$ cat src/rtl/cpu_checker_fsm_pkg.sv
`default_nettype none
// +-----------------------------------------------------------------------+
// | Module   : cpu_checker_fsm_pkg                                         |
// | Brief    : States, format codes and ASCII constants for the checker.   |
// | Revision : 1.0                                                        |
// +-----------------------------------------------------------------------+
package cpu_checker_fsm_pkg;

    typedef enum logic [3:0] {
        S_IDLE     = 4'd0,
        S_TIME     = 4'd1,
        S_AT_SEEN  = 4'd2,
        S_PC       = 4'd3,
        S_COLON_SP = 4'd4,
        S_REG      = 4'd5,
        S_MEM      = 4'd6,
        S_SP_PRE   = 4'd7,
        S_LT       = 4'd8,
        S_EQ_SP    = 4'd9,
        S_DATA     = 4'd10,
        S_SP_POST  = 4'd11,
        S_DONE_REG = 4'd12,
        S_DONE_MEM = 4'd13
    } state_t;

    localparam logic [1:0] FMT_NONE = 2'd0;
    localparam logic [1:0] FMT_REG  = 2'd1;
    localparam logic [1:0] FMT_MEM  = 2'd2;

    localparam logic [7:0] C_CARET  = 8'h5E;
    localparam logic [7:0] C_AT     = 8'h40;
    localparam logic [7:0] C_COLON  = 8'h3A;
    localparam logic [7:0] C_DOLLAR = 8'h24;
    localparam logic [7:0] C_STAR   = 8'h2A;
    localparam logic [7:0] C_LT     = 8'h3C;
    localparam logic [7:0] C_EQ     = 8'h3D;
    localparam logic [7:0] C_HASH   = 8'h23;
    localparam logic [7:0] C_SPACE  = 8'h20;

    localparam logic [3:0] DEC_MAX = 4'd4;
    localparam logic [3:0] HEX_LEN = 4'd8;

endpackage
`default_nettype wire

$ cat src/rtl/cpu_checker_fsm_char_class.sv
`default_nettype none
// +-----------------------------------------------------------------------+
// | Module   : cpu_checker_fsm_char_class                                  |
// | Brief    : Combinational ASCII classifier (decimal, lowercase hex,     |
// |            space).                                                     |
// | Revision : 1.0                                                        |
// +-----------------------------------------------------------------------+
module cpu_checker_fsm_char_class
    import cpu_checker_fsm_pkg::*;
(
    input  logic [7:0] i_char,
    output logic       o_is_dec,
    output logic       o_is_hex_lc,
    output logic       o_is_space
);

    logic w_is_af;

    assign o_is_dec    = (i_char >= 8'h30) && (i_char <= 8'h39);
    // Uppercase A-F deliberately falls outside the hex class.
    assign w_is_af     = (i_char >= 8'h61) && (i_char <= 8'h66);
    assign o_is_hex_lc = o_is_dec || w_is_af;
    assign o_is_space  = (i_char == C_SPACE);

endmodule
`default_nettype wire

$ cat src/rtl/cpu_checker_fsm.sv
`default_nettype none
// +-----------------------------------------------------------------------+
// | Module   : cpu_checker_fsm                                             |
// | Brief    : Character-serial classifier of register/memory write trace  |
// |            records; pulses format_type for one cycle on completion.    |
// | Revision : 1.0                                                        |
// +-----------------------------------------------------------------------+
module cpu_checker_fsm
    import cpu_checker_fsm_pkg::*;
(
    input  logic       clk,
    input  logic       reset,
    input  logic [7:0] char,
    output logic [1:0] format_type
);

    state_t     r_state;
    state_t     w_state_nxt;
    logic [3:0] r_cnt;
    logic [3:0] w_cnt_nxt;
    logic       r_is_mem;
    logic       w_is_mem_nxt;

    logic w_is_dec;
    logic w_is_hex;
    logic w_is_space;
    logic w_cnt_inc_ok_dec;
    logic w_cnt_inc_ok_hex;
    logic w_hex_full;

    cpu_checker_fsm_char_class u_char_class (
        .i_char      (char),
        .o_is_dec    (w_is_dec),
        .o_is_hex_lc (w_is_hex),
        .o_is_space  (w_is_space)
    );

    assign w_cnt_inc_ok_dec = (r_cnt < DEC_MAX);
    assign w_cnt_inc_ok_hex = (r_cnt < HEX_LEN);
    assign w_hex_full       = (r_cnt == HEX_LEN);

    always_ff @(posedge clk or negedge reset) begin
        if (!reset) begin
            r_state  <= S_IDLE;
            r_cnt    <= 4'd0;
            r_is_mem <= 1'b0;
        end else begin
            r_state  <= w_state_nxt;
            r_cnt    <= w_cnt_nxt;
            r_is_mem <= w_is_mem_nxt;
        end
    end

    always_comb begin
        w_state_nxt  = S_IDLE;
        w_cnt_nxt    = 4'd0;
        w_is_mem_nxt = r_is_mem;

        // A caret always resynchronises, whatever the current state.
        if (char == C_CARET) begin
            w_state_nxt = S_TIME;
        end else begin
            case (r_state)
                S_IDLE: w_state_nxt = S_IDLE;
                S_TIME: begin
                    if (w_is_dec && w_cnt_inc_ok_dec) begin
                        w_state_nxt = S_TIME;
                        w_cnt_nxt   = r_cnt + 4'd1;
                    end else if (char == C_AT && r_cnt != 4'd0) begin
                        w_state_nxt = S_AT_SEEN;
                    end
                end
                S_AT_SEEN: begin
                    if (w_is_hex) begin
                        w_state_nxt = S_PC;
                        w_cnt_nxt   = 4'd1;
                    end
                end
                S_PC: begin
                    if (w_is_hex && w_cnt_inc_ok_hex) begin
                        w_state_nxt = S_PC;
                        w_cnt_nxt   = r_cnt + 4'd1;
                    end else if (char == C_COLON && w_hex_full) begin
                        w_state_nxt = S_COLON_SP;
                    end
                end
                S_COLON_SP: begin
                    if (w_is_space) begin
                        w_state_nxt = S_COLON_SP;
                    end else if (char == C_DOLLAR) begin
                        w_state_nxt  = S_REG;
                        w_is_mem_nxt = 1'b0;
                    end else if (char == C_STAR) begin
                        w_state_nxt  = S_MEM;
                        w_is_mem_nxt = 1'b1;
                    end
                end
                S_REG: begin
                    if (w_is_dec && w_cnt_inc_ok_dec) begin
                        w_state_nxt = S_REG;
                        w_cnt_nxt   = r_cnt + 4'd1;
                    end else if (r_cnt != 4'd0 && w_is_space) begin
                        w_state_nxt = S_SP_PRE;
                    end else if (r_cnt != 4'd0 && char == C_LT) begin
                        w_state_nxt = S_LT;
                    end
                end
                S_MEM: begin
                    if (w_is_hex && w_cnt_inc_ok_hex) begin
                        w_state_nxt = S_MEM;
                        w_cnt_nxt   = r_cnt + 4'd1;
                    end else if (w_hex_full && w_is_space) begin
                        w_state_nxt = S_SP_PRE;
                    end else if (w_hex_full && char == C_LT) begin
                        w_state_nxt = S_LT;
                    end
                end
                S_SP_PRE: begin
                    if (w_is_space) w_state_nxt = S_SP_PRE;
                    else if (char == C_LT) w_state_nxt = S_LT;
                end
                S_LT: begin
                    if (char == C_EQ) w_state_nxt = S_EQ_SP;
                end
                S_EQ_SP: begin
                    if (w_is_space) begin
                        w_state_nxt = S_EQ_SP;
                    end else if (w_is_hex) begin
                        w_state_nxt = S_DATA;
                        w_cnt_nxt   = 4'd1;
                    end
                end
                S_DATA: begin
                    if (w_is_hex && w_cnt_inc_ok_hex) begin
                        w_state_nxt = S_DATA;
                        w_cnt_nxt   = r_cnt + 4'd1;
                    end else if (w_hex_full && w_is_space) begin
                        w_state_nxt = S_SP_POST;
                    end else if (w_hex_full && char == C_HASH) begin
                        w_state_nxt = r_is_mem ? S_DONE_MEM : S_DONE_REG;
                    end
                end
                S_SP_POST: begin
                    if (w_is_space) w_state_nxt = S_SP_POST;
                    else if (char == C_HASH) w_state_nxt = r_is_mem ? S_DONE_MEM : S_DONE_REG;
                end
                default: w_state_nxt = S_IDLE;
            endcase
        end
    end

    always_comb begin
        case (r_state)
            S_DONE_REG: format_type = FMT_REG;
            S_DONE_MEM: format_type = FMT_MEM;
            default:    format_type = FMT_NONE;
        endcase
    end

endmodule
`default_nettype wire

$ cat config.mk
export PLATFORM = ihp-sg13g2
export DESIGN_NAME = cpu_checker_fsm
export DESIGN_NICKNAME = d
export VERILOG_FILES = /design/src/rtl/cpu_checker_fsm_pkg.sv /design/src/rtl/cpu_checker_fsm_char_class.sv /design/src/rtl/cpu_checker_fsm.sv
export SDC_FILE = /design/constraint.sdc
export NUM_CORES = 1
export LEC_CHECK = 0
export CELL_PAD_IN_SITES_DETAIL_PLACEMENT = 0
export CELL_PAD_IN_SITES_GLOBAL_PLACEMENT = 1
export CORE_AREA = 17 17 80 83
export DETAILED_ROUTE_END_ITERATION = 8
export DIE_AREA = 0 0 97 100
export DONT_BUFFER_PORTS = 1
export GPL_ROUTABILITY_DRIVEN = 0
export GPL_TIMING_DRIVEN = 0
export HOLD_SLACK_MARGIN = 0.02
export PLACE_DENSITY = 0.92
export SETUP_SLACK_MARGIN = 0.1
export SLEW_MARGIN = 20
export SYNTH_ARGS = -nofsm -noshare
export SYNTH_HDL_FRONTEND = slang
export SYNTH_HIERARCHICAL = 1
export SYNTH_SLANG_ARGS = --single-unit
export TNS_END_PERCENT = 30
$ cat constraint.sdc
create_clock -name clk -period 2.2 [get_ports clk]
set_input_delay 0.33 -clock clk [delete_from_list [all_inputs] [get_ports clk]]
set_output_delay 0.33 -clock clk [all_outputs]
set_load 0.005 [all_outputs]
==> results of run 1 <==
power by group:
group          internal (W)  switching, W  total (W)
Clock             0.0000284     0.0000330  0.0000615
Combinational    0.00000861    0.00000976  0.0000184
Sequential         0.000217  0.0000000297   0.000218
final cells by class:
cell class | count | share of cell area
plain buffers | 7 | 0.0549
repair buffers | 6 | 0.0220
inverters | 14 | 0.0384
clock inverters | 1 | 0.00274
flip-flops and latches | 9 | 0.222
multi-input cells | 126 | 0.646
clock buffers | 3 | 0.0137
synth_stat cells:
| cell | number |
|---|---|
| sg13g2_nand3b_1 | 2 |
| sg13g2_and4_1 | 1 |
| sg13g2_xor2_1 | 1 |
| sg13g2_a21o_1 | 2 |
| sg13g2_or3_1 | 2 |
| sg13g2_nor2b_2 | 3 |
| sg13g2_nor4_2 | 3 |
| sg13g2_a221oi_1 | 3 |
| sg13g2_a22oi_1 | 3 |
| sg13g2_nor2_2 | 1 |
| sg13g2_and3_1 | 4 |
| sg13g2_or2_2 | 1 |
| sg13g2_nand2_2 | 1 |
| sg13g2_dfrbpq_1 | 9 |
| sg13g2_o21ai_1 | 16 |
| sg13g2_and2_2 | 1 |
| sg13g2_nand3_1 | 7 |
| sg13g2_nor2_1 | 13 |
| sg13g2_a21oi_1 | 12 |
| sg13g2_xnor2_1 | 2 |
| sg13g2_and2_1 | 4 |
| sg13g2_nand4_1 | 8 |
| sg13g2_buf_4 | 3 |
| sg13g2_nand2b_1 | 11 |
| sg13g2_nor3_1 | 5 |
| sg13g2_inv_1 | 14 |
| sg13g2_nor4_1 | 6 |
| sg13g2_buf_8 | 2 |
| sg13g2_nor2b_1 | 6 |
| sg13g2_nand2_1 | 6 |
| sg13g2_or4_1 | 2 |
| sg13g2_buf_2 | 2 |
kinds of logic (layout without fill, tap and decap cells):
family / Yosys count / count (layout) / synth area share
xor+xnor: 3 / 3 / 0.0228
simple gates: 87 / 87 / 0.462
buf+inv: 21 / 31 / 0.0971
flops: 9 / 9 / 0.231
compound gates: 36 / 36 / 0.186
flip-flops by register name (all words and copies together) (netlist names):
signal,flops
r_is_mem,1
r_state,4
r_cnt,4
worst max path at each step:
stage | start | endpoint | slack [ns] | depth (start not counted)
after floorplan | char[1] | r_state[2] | 0.87 | 7
after global placement | char[1] | r_state[2] | 0.70 | 7
after detailed placement | char[1] | r_state[2] | 0.57 | 8
after CTS | char[1] | r_state[2] | 0.73 | 8
after global routing | char[1] | r_state[2] | 0.61 | 8
final | char[1] | r_state[2] | 0.69 | 8
metal layers:
layer   global-route usage  vias to the layer above  wire length (µm)
Metal1                   -                      582                 -
Metal2               0.162                      530              1960
Metal3              0.0896                       64              1680
Metal4             0.00373                        0               283
Metal5                   0                        -                 0
worst max-delay path: cells and delay by family:
kind / cells / cell delay [ns]
buffers and inverters: 2 / 0.34
and+or+nand+nor: 4 / 0.63
AOI/OAI and AO/OA: 2 / 0.25
metrics by stage:
| step | hold slack, ns | total power [W] |
|---|---|---|
| 2_1_floorplan | 0.280 | 0.000236 |
| 3_3_place_gp | 0.304 | 0.000238 |
| 3_5_place_dp | 0.322 | 0.000239 |
| 4_1_cts | 0.266 | 0.000298 |
| 5_1_grt | 0.251 | 0.000306 |
| 6_report | 0.266 | 0.000297 |
==> summary.md, run 1 <==
| Metric | Value |
|---|---|
| Outcome | `finished, final reports clean` |
| Type of the tightest min-delay check | `in2async` |
| Fraction of final layout cells with drive strength greater than 1 | `0.120` |
| Via count of the first global-routing pass | `around 1200` |
| Required time at the endpoint of the critical path | `2.23 ns` |
| TritonCTS sink count | `9` |
| Kind of capture point of the worst setup path | `flip-flop` |
| Max-cap viol count | `0` |
| Num CTS Buffers | `3` |
| H-tree depth | `1` |
| Mean instance size in the synthesized netlist | `around 12 µm²` |
| Post-layout min period | `approximately 1.5 ns` |
| CP max stage cell | `sg13g2_nor3_1` |
| Fraction of the core area covered by cells at the end of the flow | `0.525` |
| Tap Cells | `0` |
| Commonest non-fill, non-tap cell in the layout | `sg13g2_o21ai_1` |
| Crit path largest cell delay | `0.27 ns` |
| PortBufs | `0` |
| Overall fraction of global-route tracks in use | `0.0610` |
| Number of instances in the synthesized netlist | `between 150 and 200` |
| Dpl cell area | `0.00195 mm²` |
| Residual antenna-violating net count after detailed routing | `0` |
| Antenna cell count | `0` |
| TritonCTS clock tree | `built` |
| Peak fanout along the critical path | `8` |
| Final critical-path share of the clock period | `0.688` |
| Horizontal die dimension | `just under 100 µm` |
| Multi-input gate area in the final layout | `~0.0013 mm²` |
| Half-perimeter wire length after detailed placement | `between 3000 and 4000 µm` |
| Via density | `about 7` |
| Setup bufs post-CTS | `0` |
| Cell area after layout | `roughly 0.0020 mm²` |
| Worst clock skew | `between 0.005 and 0.006 ns` |
| Cell leakage power | `around 120 nW` |
| Setup-violating endpoint count in the final report | `0` |
| Pwr/cell area | `~150 mW/mm²` |
| Library cell occupying the most area in the post-synthesis netlist | `sg13g2_dfrbpq_1` |
| Post-layout net count | `about 180` |
| Clock transition at the registers of the reported paths | `approximately 0.050 ns` |
| Pin count of the biggest net entering global routing | `11` |
| Category of the worst setup path launch point | `input pin` |
| First-pass GRT wire length | `approximately 6600 µm` |
| CP arrival | `~1.6 ns` |
| Slack of the worst reg-to-reg path | `roughly 0.96 ns` |
| Bufs on Longest Clock Path | `2` |
| Share of synthesized area occupied by flip-flops and latches | `0.231` |
| Final sum of negative setup slack | `0 ns` |
| Critical path cell sequence | `or4_1, nor3_1, buf_2, buf_1, nor2_1, and2_2, a221oi_1, a21oi_1` |
| Flip-flop and latch count after synthesis | `9` |
| Total global routing overflow | `0` |
| Post-synthesis net count | `~170` |
| Buffer type at the clock tree root | `sg13g2_buf_2` |
| Final hold violation count | `0` |
| Worst R2R Path Depth | `7` |
| Unrepaired setup endpoints after global routing | `no` |
| Core outline area | `roughly 0.0038 mm²` |
| Cell count after placement | `between 150 and 200` |
| Die Area | `around 0.0097 mm²` |
| Area occupied by registers | `between 400 and 500 µm²` |
| Floorplan row count | `16` |
| Synth cell types | `32` |
| Count of vias placed by the detailed router | `1176` |
| Final WL | `3920 µm` |
| Pins over their fanout limit | `0` |
| Slew HR | `0.879` |
| Biggest area contributors in the synthesized netlist | `sg13g2_dfrbpq_1, sg13g2_o21ai_1, sg13g2_a21oi_1` |
| Worst supply voltage drop on vdd | `~0.00059 V` |
| Count of yosys warnings during synthesis | `4` |
| Final-layout fill cell count | `232` |
| Pre-CTS setup slack | `~0.57 ns` |
| Post-route non-filler standard cell count | `roughly 170` |
| Commonest non-fill, non-tap cells in the layout | `sg13g2_o21ai_1, sg13g2_inv_1, sg13g2_nor2_1, sg13g2_a21oi_1, sg13g2_nand2b_1` |
| Slew Limit Fails | `0` |
| Count of TritonRoute iterations in the first routing pass | `4` |
| Violation count after the first detailed-route iteration | `between 80 and 90` |
| RR Endpoint | `r_cnt[1]` |
| Number of ports placed on the die boundary | `12` |
| Number of antenna violations at the first check in global routing | `0` |
| Chip Height | `roughly 100 µm` |
| Worst setup margin | `just under 0.7 ns` |
| Clock Latency Late Sink | `0.16 ns` |
| Quantity of gates resized following cts | `0` |
| Area growth, synth to finish | `4.00%` |
| Actual transition at the worst max-transition pin | `0.303 ns` |
| Reg2reg start | `r_state[2]` |
| Worst Path Class, Setup | `in2reg` |
| Cell area after technology mapping | `about 0.0019 mm²` |
| Post-DR wirelength/cell | `between 20 and 25 µm` |
| Proportion of netlist area held by the largest area contributor | `0.231` |
| # DRC | `0` |
| Starting Density | `0.505` |
| Fmax achieved | `around 0.66 GHz` |
| Number of hold buffers added after cts | `0` |
(Power assumes the default switching activity.)
==> inputs of run 2 (changes only) <==
- CORE_AREA: 17 17 80 83 -> unset
- CORE_MARGIN: unset -> 17
- CORE_UTILIZATION: unset -> 44
- DIE_AREA: 0 0 97 100 -> unset
- PLACE_DENSITY: 0.92 -> 0.88
- clock period: 2.2 -> 1.3 ns (I/O delays scaled with it)
==> run 2 against run 1 <==
  * Sequential power increased by 69%
  * Die area increased by 2.7%
  * Core utilization increased by 0.99 points
  * Critical path depth unchanged
  * Critical endpoint unchanged
  * Highest routed layer unchanged
  * Largest power group unchanged
  * Global-route usage increased by 0.21 points
  * Flip-flop and latch count unchanged
==> summary.md, run 2 (synthesized netlist as in run 1, its figures left out) <==
| Metric | Value |
|---|---|
| Commonest non-fill, non-tap cells in the layout | `sg13g2_o21ai_1, sg13g2_inv_1, sg13g2_nor2_1, sg13g2_buf_2, sg13g2_nand2b_1` |
| Cell leakage power | `between 100 and 150 nW` |
| RR Endpoint | `r_state[3]` |
| Pins over their fanout limit | `0` |
| Final Total Pwr | `about 0.00051 W` |
| Number of antenna violations at the first check in global routing | `0` |
| Max-cap viol count | `0` |
| Metal2 Wirelength | `roughly 2100 µm` |
| Commonest non-fill, non-tap cell in the layout | `sg13g2_o21ai_1` |
| Switching Fraction | `0.154` |
| Clock transition at the registers of the reported paths | `approximately 0.060 ns` |
| Residual antenna-violating net count after detailed routing | `0` |
| Final critical-path share of the clock period | `0.888` |
| Unrepaired setup endpoints after global routing | `yes` |
| Type of the tightest min-delay check | `in2async` |
| Fmax achieved | `just under 0.9 GHz` |
| Final WL | `4210 µm` |
| H-tree depth | `1` |
| Share of power burned in the clock network | `0.213` |
| Outcome | `finished, final reports clean` |
| Wire length on Metal4 | `313 µm` |
| First-pass GRT wire length | `~6900 µm` |
| Part of the total power dissipated in combinational logic | `0.065` |
| Post-DR wirelength/cell | `24.1 µm` |
| Slew Limit Fails | `0` |
| Buffer type at the clock tree root | `sg13g2_buf_2` |
| Antenna cell count | `0` |
| # DRC | `0` |
| Pwr/cell area | `approximately 240 mW/mm²` |
| Starting Density | `0.483` |
| Horizontal die dimension | `about 100 µm` |
| Number of ports placed on the die boundary | `12` |
| Slack of the worst reg-to-reg path | `roughly 0.16 ns` |
| Die Area | `between 0.009 and 0.01 mm²` |
| Half-perimeter wire length after detailed placement | `~3300 µm` |
| Worst supply voltage drop on vdd | `about 0.00080 V` |
| Worst Path Class, Setup | `in2reg` |
| Chip Height | `around 100 µm` |
| Peak fanout along the critical path | `8` |
| Cell count after placement | `162` |
| Total global routing overflow | `0` |
| Metal3 WL post-DR | `roughly 1800 µm` |
| Count of vias placed by the detailed router | `around 1300` |
| Required time at the endpoint of the critical path | `approximately 1.3 ns` |
| Fraction of final layout cells with drive strength greater than 1 | `0.206` |
| Number of hold buffers added after cts | `0` |
| Largest registers | `r_cnt x4, r_state x4, r_is_mem x1` |
| Via density | `just over 7` |
| Bufs on Longest Clock Path | `2` |
| Sequential fraction of design power | `0.722` |
| Post-layout net count | `approximately 190` |
| Internal power component | `roughly 0.00043 W` |
| Violation count after the first detailed-route iteration | `140` |
| Count of TritonRoute iterations in the first routing pass | `4` |
| Actual transition at the worst max-transition pin | `between 0.2 and 0.25 ns` |
| Worst R2R Path Depth | `5` |
| Via count of the first global-routing pass | `about 1200` |
| Core outline area | `0.00395 mm²` |
| Worst setup margin | `approximately 0.15 ns` |
| TritonCTS clock tree | `built` |
| Final hold violation count | `0` |
| Area growth, synth to finish | `10.8%` |
| Final sum of negative setup slack | `0 ns` |
| Overall fraction of global-route tracks in use | `0.0631` |
| Pre-CTS setup slack | `-0.232 ns` |
| PortBufs | `0` |
| Num CTS Buffers | `3` |
| TritonCTS sink count | `9` |
| Category of the worst setup path launch point | `input pin` |
| Post-layout min period | `~1.2 ns` |
| Post-route non-filler standard cell count | `around 180` |
| Floorplan row count | `16` |
| CP arrival | `roughly 1.2 ns` |
| Kind of capture point of the worst setup path | `flip-flop` |
| Setup-violating endpoint count in the final report | `0` |
| Tap Cells | `0` |
| Final-layout fill cell count | `237` |
| Post-route worst hold slack | `between 0.1 and 0.15 ns` |
| Net Switching | `between 0.00007 and 0.00008 W` |
| Reg2reg start | `r_cnt[0]` |
| Pin count of the biggest net entering global routing | `11` |
| Clock Latency Late Sink | `0.16 ns` |
| Worst clock skew | `around 0.0029 ns` |
| Slew HR | `0.913` |
## run 2: layer usage
layer	global-route usage	vias to the layer above	part of all wire
Metal1	-	600	-
Metal2	0.169	571	0.50
Metal3	0.0912	80	0.43
Metal4	0.00200	0	0.074
Metal5	0	-	0
## run 2: per-stage QoR
stage | utilization | cell area (µm²)
final | 0.535 | 2110
after CTS | 0.509 | 2010
after detailed placement | 0.494 | 1950
after global routing | 0.535 | 2110
after global placement | 0.483 | 1910
after floorplan | - | 1910
## run 2: layout make-up
type	count	area [µm²]	share of cell area
Buffer	7	109	0.0515
Inverter	14	76.2	0.0361
Clock inverter	1	5.44	0.00258
Clock buffer	3	27.2	0.0129
Multi-Input combinational cell	126	1310	0.621
Sequential cell	9	446	0.211
Timing Repair Buffer	15	136	0.0644
## run 2: critical path, stage by stage
cell             delay [ns]
sg13g2_or4_1           0.21
sg13g2_nor3_2          0.15
sg13g2_buf_2           0.13
sg13g2_buf_2           0.13
sg13g2_nor2_1          0.05
sg13g2_and2_2          0.09
sg13g2_a221oi_1        0.14
sg13g2_a21oi_1         0.10
## run 2: how the worst max path moves through the flow
stage / from / endpoint / slack (ns)
finish: char[1] / r_state[2] / 0.15
CTS: r_state[2] / r_cnt[1] / 0.06
global route: char[1] / r_state[2] / 0.06
floorplan: char[1] / r_state[2] / 0.10
global placement: char[1] / r_state[2] / -0.09
detailed placement: char[1] / r_state[2] / -0.23
## run 2: power by group through the flow
stage	clock network, W	registers (W)	logic [W]
6_report	0.000109	0.000368	0.0000329
3_3_place_gp	0	0.000374	0.0000298
2_1_floorplan	0	0.000374	0.0000255
3_5_place_dp	0	0.000374	0.0000309
5_1_grt	0.000126	0.000367	0.0000358
4_1_cts	0.000112	0.000368	0.0000312
## run 2: repair_timing
| action | 4_1_cts | 5_1_grt |
|---|---|---|
| endpoints found under the setup margin | 8 | 10 |
| resized for setup | 2 | 14 |
| pin swaps | 0 | 9 |
| setup buffers | 2 | 7 |
==> inputs of run 3 (changes only) <==
- PLACE_DENSITY: 0.88 -> 0.75
==> run 3 against run 2 <==
  * Largest power group unchanged
  * Highest routed layer unchanged
  * Power hardly changed
  * Cell count is 2.3% lower
  * Clock-buffer cell count stayed put
  * Critical endpoint is now r_cnt[1]
  * Maximum frequency is 0.12% higher
==> summary.md, run 3 (synthesized netlist as in run 1, its figures left out) <==
| Metric | Value |
|---|---|
| Starting Density | `0.483` |
| Worst supply voltage drop on vdd | `approximately 0.0024 V` |
| Number of hold buffers added after cts | `0` |
| Clock Latency Late Sink | `about 0.16 ns` |
| Critical path cell sequence | `nor2b_2, nand4_1, a21oi_2, inv_1, nor4_2, o21ai_1, nor2_1` |
| CP arrival | `1.19 ns` |
| First-pass GRT wire length | `approximately 6900 µm` |
| PortBufs | `0` |
| Number of antenna violations at the first check in global routing | `0` |
| Slew HR | `0.907` |
| Unrepaired setup endpoints after global routing | `yes` |
| TritonCTS clock tree | `built` |
| Worst R2R Path Depth | `7` |
| Pin count of the biggest net entering global routing | `11` |
| Worst setup margin | `0.146 ns` |
| Number of ports placed on the die boundary | `12` |
| Tap Cells | `0` |
| Fraction of the core area covered by cells at the end of the flow | `0.530` |
| Actual transition at the worst max-transition pin | `roughly 0.23 ns` |
| Violation count after the first detailed-route iteration | `between 150 and 200` |
| Antenna cell count | `0` |
| Post-DR wirelength/cell | `about 25 µm` |
| Floorplan row count | `16` |
| Post-layout net count | `~180` |
| Final sum of negative setup slack | `0 ns` |
| Final critical-path share of the clock period | `0.887` |
| Dpl cell area | `around 0.0020 mm²` |
| Final hold violation count | `0` |
| Via count of the first global-routing pass | `~1200` |
| Overall fraction of global-route tracks in use | `0.0626` |
| Chip Height | `between 90 and 100 µm` |
| Required time at the endpoint of the critical path | `~1.3 ns` |
| Crit path largest cell delay | `0.25 ns` |
| Cell leakage power | `123 nW` |
| Bufs on Longest Clock Path | `2` |
| Area growth, synth to finish | `9.80%` |
| Peak fanout along the critical path | `7` |
| Fmax achieved | `approximately 0.87 GHz` |
| Category of the worst setup path launch point | `input pin` |
| Pins over their fanout limit | `0` |
| Worst Path Class, Setup | `in2reg` |
| Die Area | `around 0.01 mm²` |
| # DRC | `0` |
| Setup-violating endpoint count in the final report | `0` |
| Cell area after layout | `0.00209 mm²` |
| H-tree depth | `1` |
| Largest registers | `r_cnt x4, r_state x4, r_is_mem x1` |
| Count of vias placed by the detailed router | `roughly 1200` |
| Commonest non-fill, non-tap cells in the layout | `sg13g2_o21ai_1, sg13g2_inv_1, sg13g2_nor2_1, sg13g2_a21oi_1, sg13g2_nand2b_1` |
| Commonest non-fill, non-tap cell in the layout | `sg13g2_o21ai_1` |
| Final WL | `roughly 4300 µm` |
| Via density | `7.16` |
| Reg2reg start | `r_state[2]` |
| Residual antenna-violating net count after detailed routing | `0` |
| CP max stage cell | `sg13g2_nor4_2` |
| Fraction of final layout cells with drive strength greater than 1 | `0.187` |
| Count of TritonRoute iterations in the first routing pass | `4` |
| Worst clock skew | `about 0.0055 ns` |
| TritonCTS sink count | `9` |
| Slack of the worst reg-to-reg path | `0.16 ns` |
| Total global routing overflow | `0` |
| Core outline area | `~0.0039 mm²` |
| Pre-CTS setup slack | `-0.213 ns` |
| Clock transition at the registers of the reported paths | `approximately 0.060 ns` |
| Type of the tightest min-delay check | `in2async` |
| Num CTS Buffers | `3` |
| Post-route worst hold slack | `between 0.1 and 0.15 ns` |
| Horizontal die dimension | `99.8 µm` |
| Outcome | `finished, final reports clean` |
| RR Endpoint | `r_cnt[1]` |
| Buffer type at the clock tree root | `sg13g2_buf_2` |
| Max-cap viol count | `0` |
| Pwr/cell area | `243 mW/mm²` |
| Half-perimeter wire length after detailed placement | `~3300 µm` |
| Post-layout min period | `1.15 ns` |
| Slew Limit Fails | `0` |
| Kind of capture point of the worst setup path | `flip-flop` |
run 3: changes by cell type in the layout (fill, tap and decap cells not counted):
cell	change
sg13g2_buf_2	-3
sg13g2_buf_4	+1
sg13g2_buf_1	-2
sg13g2_dfrbpq_1	+2
sg13g2_a21oi_1	+2
sg13g2_a21oi_2	-2
sg13g2_nor4_2	+2
sg13g2_dfrbpq_2	-2
sg13g2_nor4_1	-2
run 3: layer usage:
layer / GRT usage / routed length, µm
Metal5: 0 / 0
Metal4: 0.00200 / 400
Metal2: 0.162 / 2020
Metal3: 0.0950 / 1830
run 3: what timing repair did:
action	in CTS	in global routing
pin swaps	0	4
setup buffers	0	5
endpoints found under the setup margin	6	8
gates resized for setup	2	13
run 3: report_power, final:
group	total, W	switching (W)	internal [W]
Sequential	0.000368	0.0000000421	0.000368
Combinational	0.0000332	0.0000181	0.0000151
Clock	0.000108	0.0000600	0.0000481
run 3: worst max path at each step:
stage	start	to	slack (ns)	cells after the start
after floorplan	char[1]	r_state[2]	0.10	7
after global placement	char[1]	r_state[2]	-0.13	7
after detailed placement	char[1]	r_state[2]	-0.21	8
after CTS	r_state[2]	r_cnt[3]	0.08	7
after global routing	char[5]	r_cnt[3]	0.04	7
final	char[5]	r_cnt[1]	0.15	7
run 3: per-stage QoR:
step / total power [W] / std cells
after floorplan: 0.000399 / 156
after global placement: 0.000404 / 156
after detailed placement: 0.000405 / 162
after CTS: 0.000508 / 166
after global routing: 0.000522 / 171
final: 0.000509 / 171
run 3: area by class of cell:
class	count	area [µm²]
inverters	14	76.2
repair buffers	11	109
fillers	241	1850
multi-input cells	126	1320
clock inverters	1	5.44
clock buffers	3	27.2
flip-flops and latches	9	443
plain buffers	7	109
run 3: worst max-delay path, delay by kind of cell:
family	cells	cell delay, ns
AND/OR/NAND/NOR	4	0.63
buffers and inverters	1	0.10
AO/OA/AOI/OAI	2	0.27
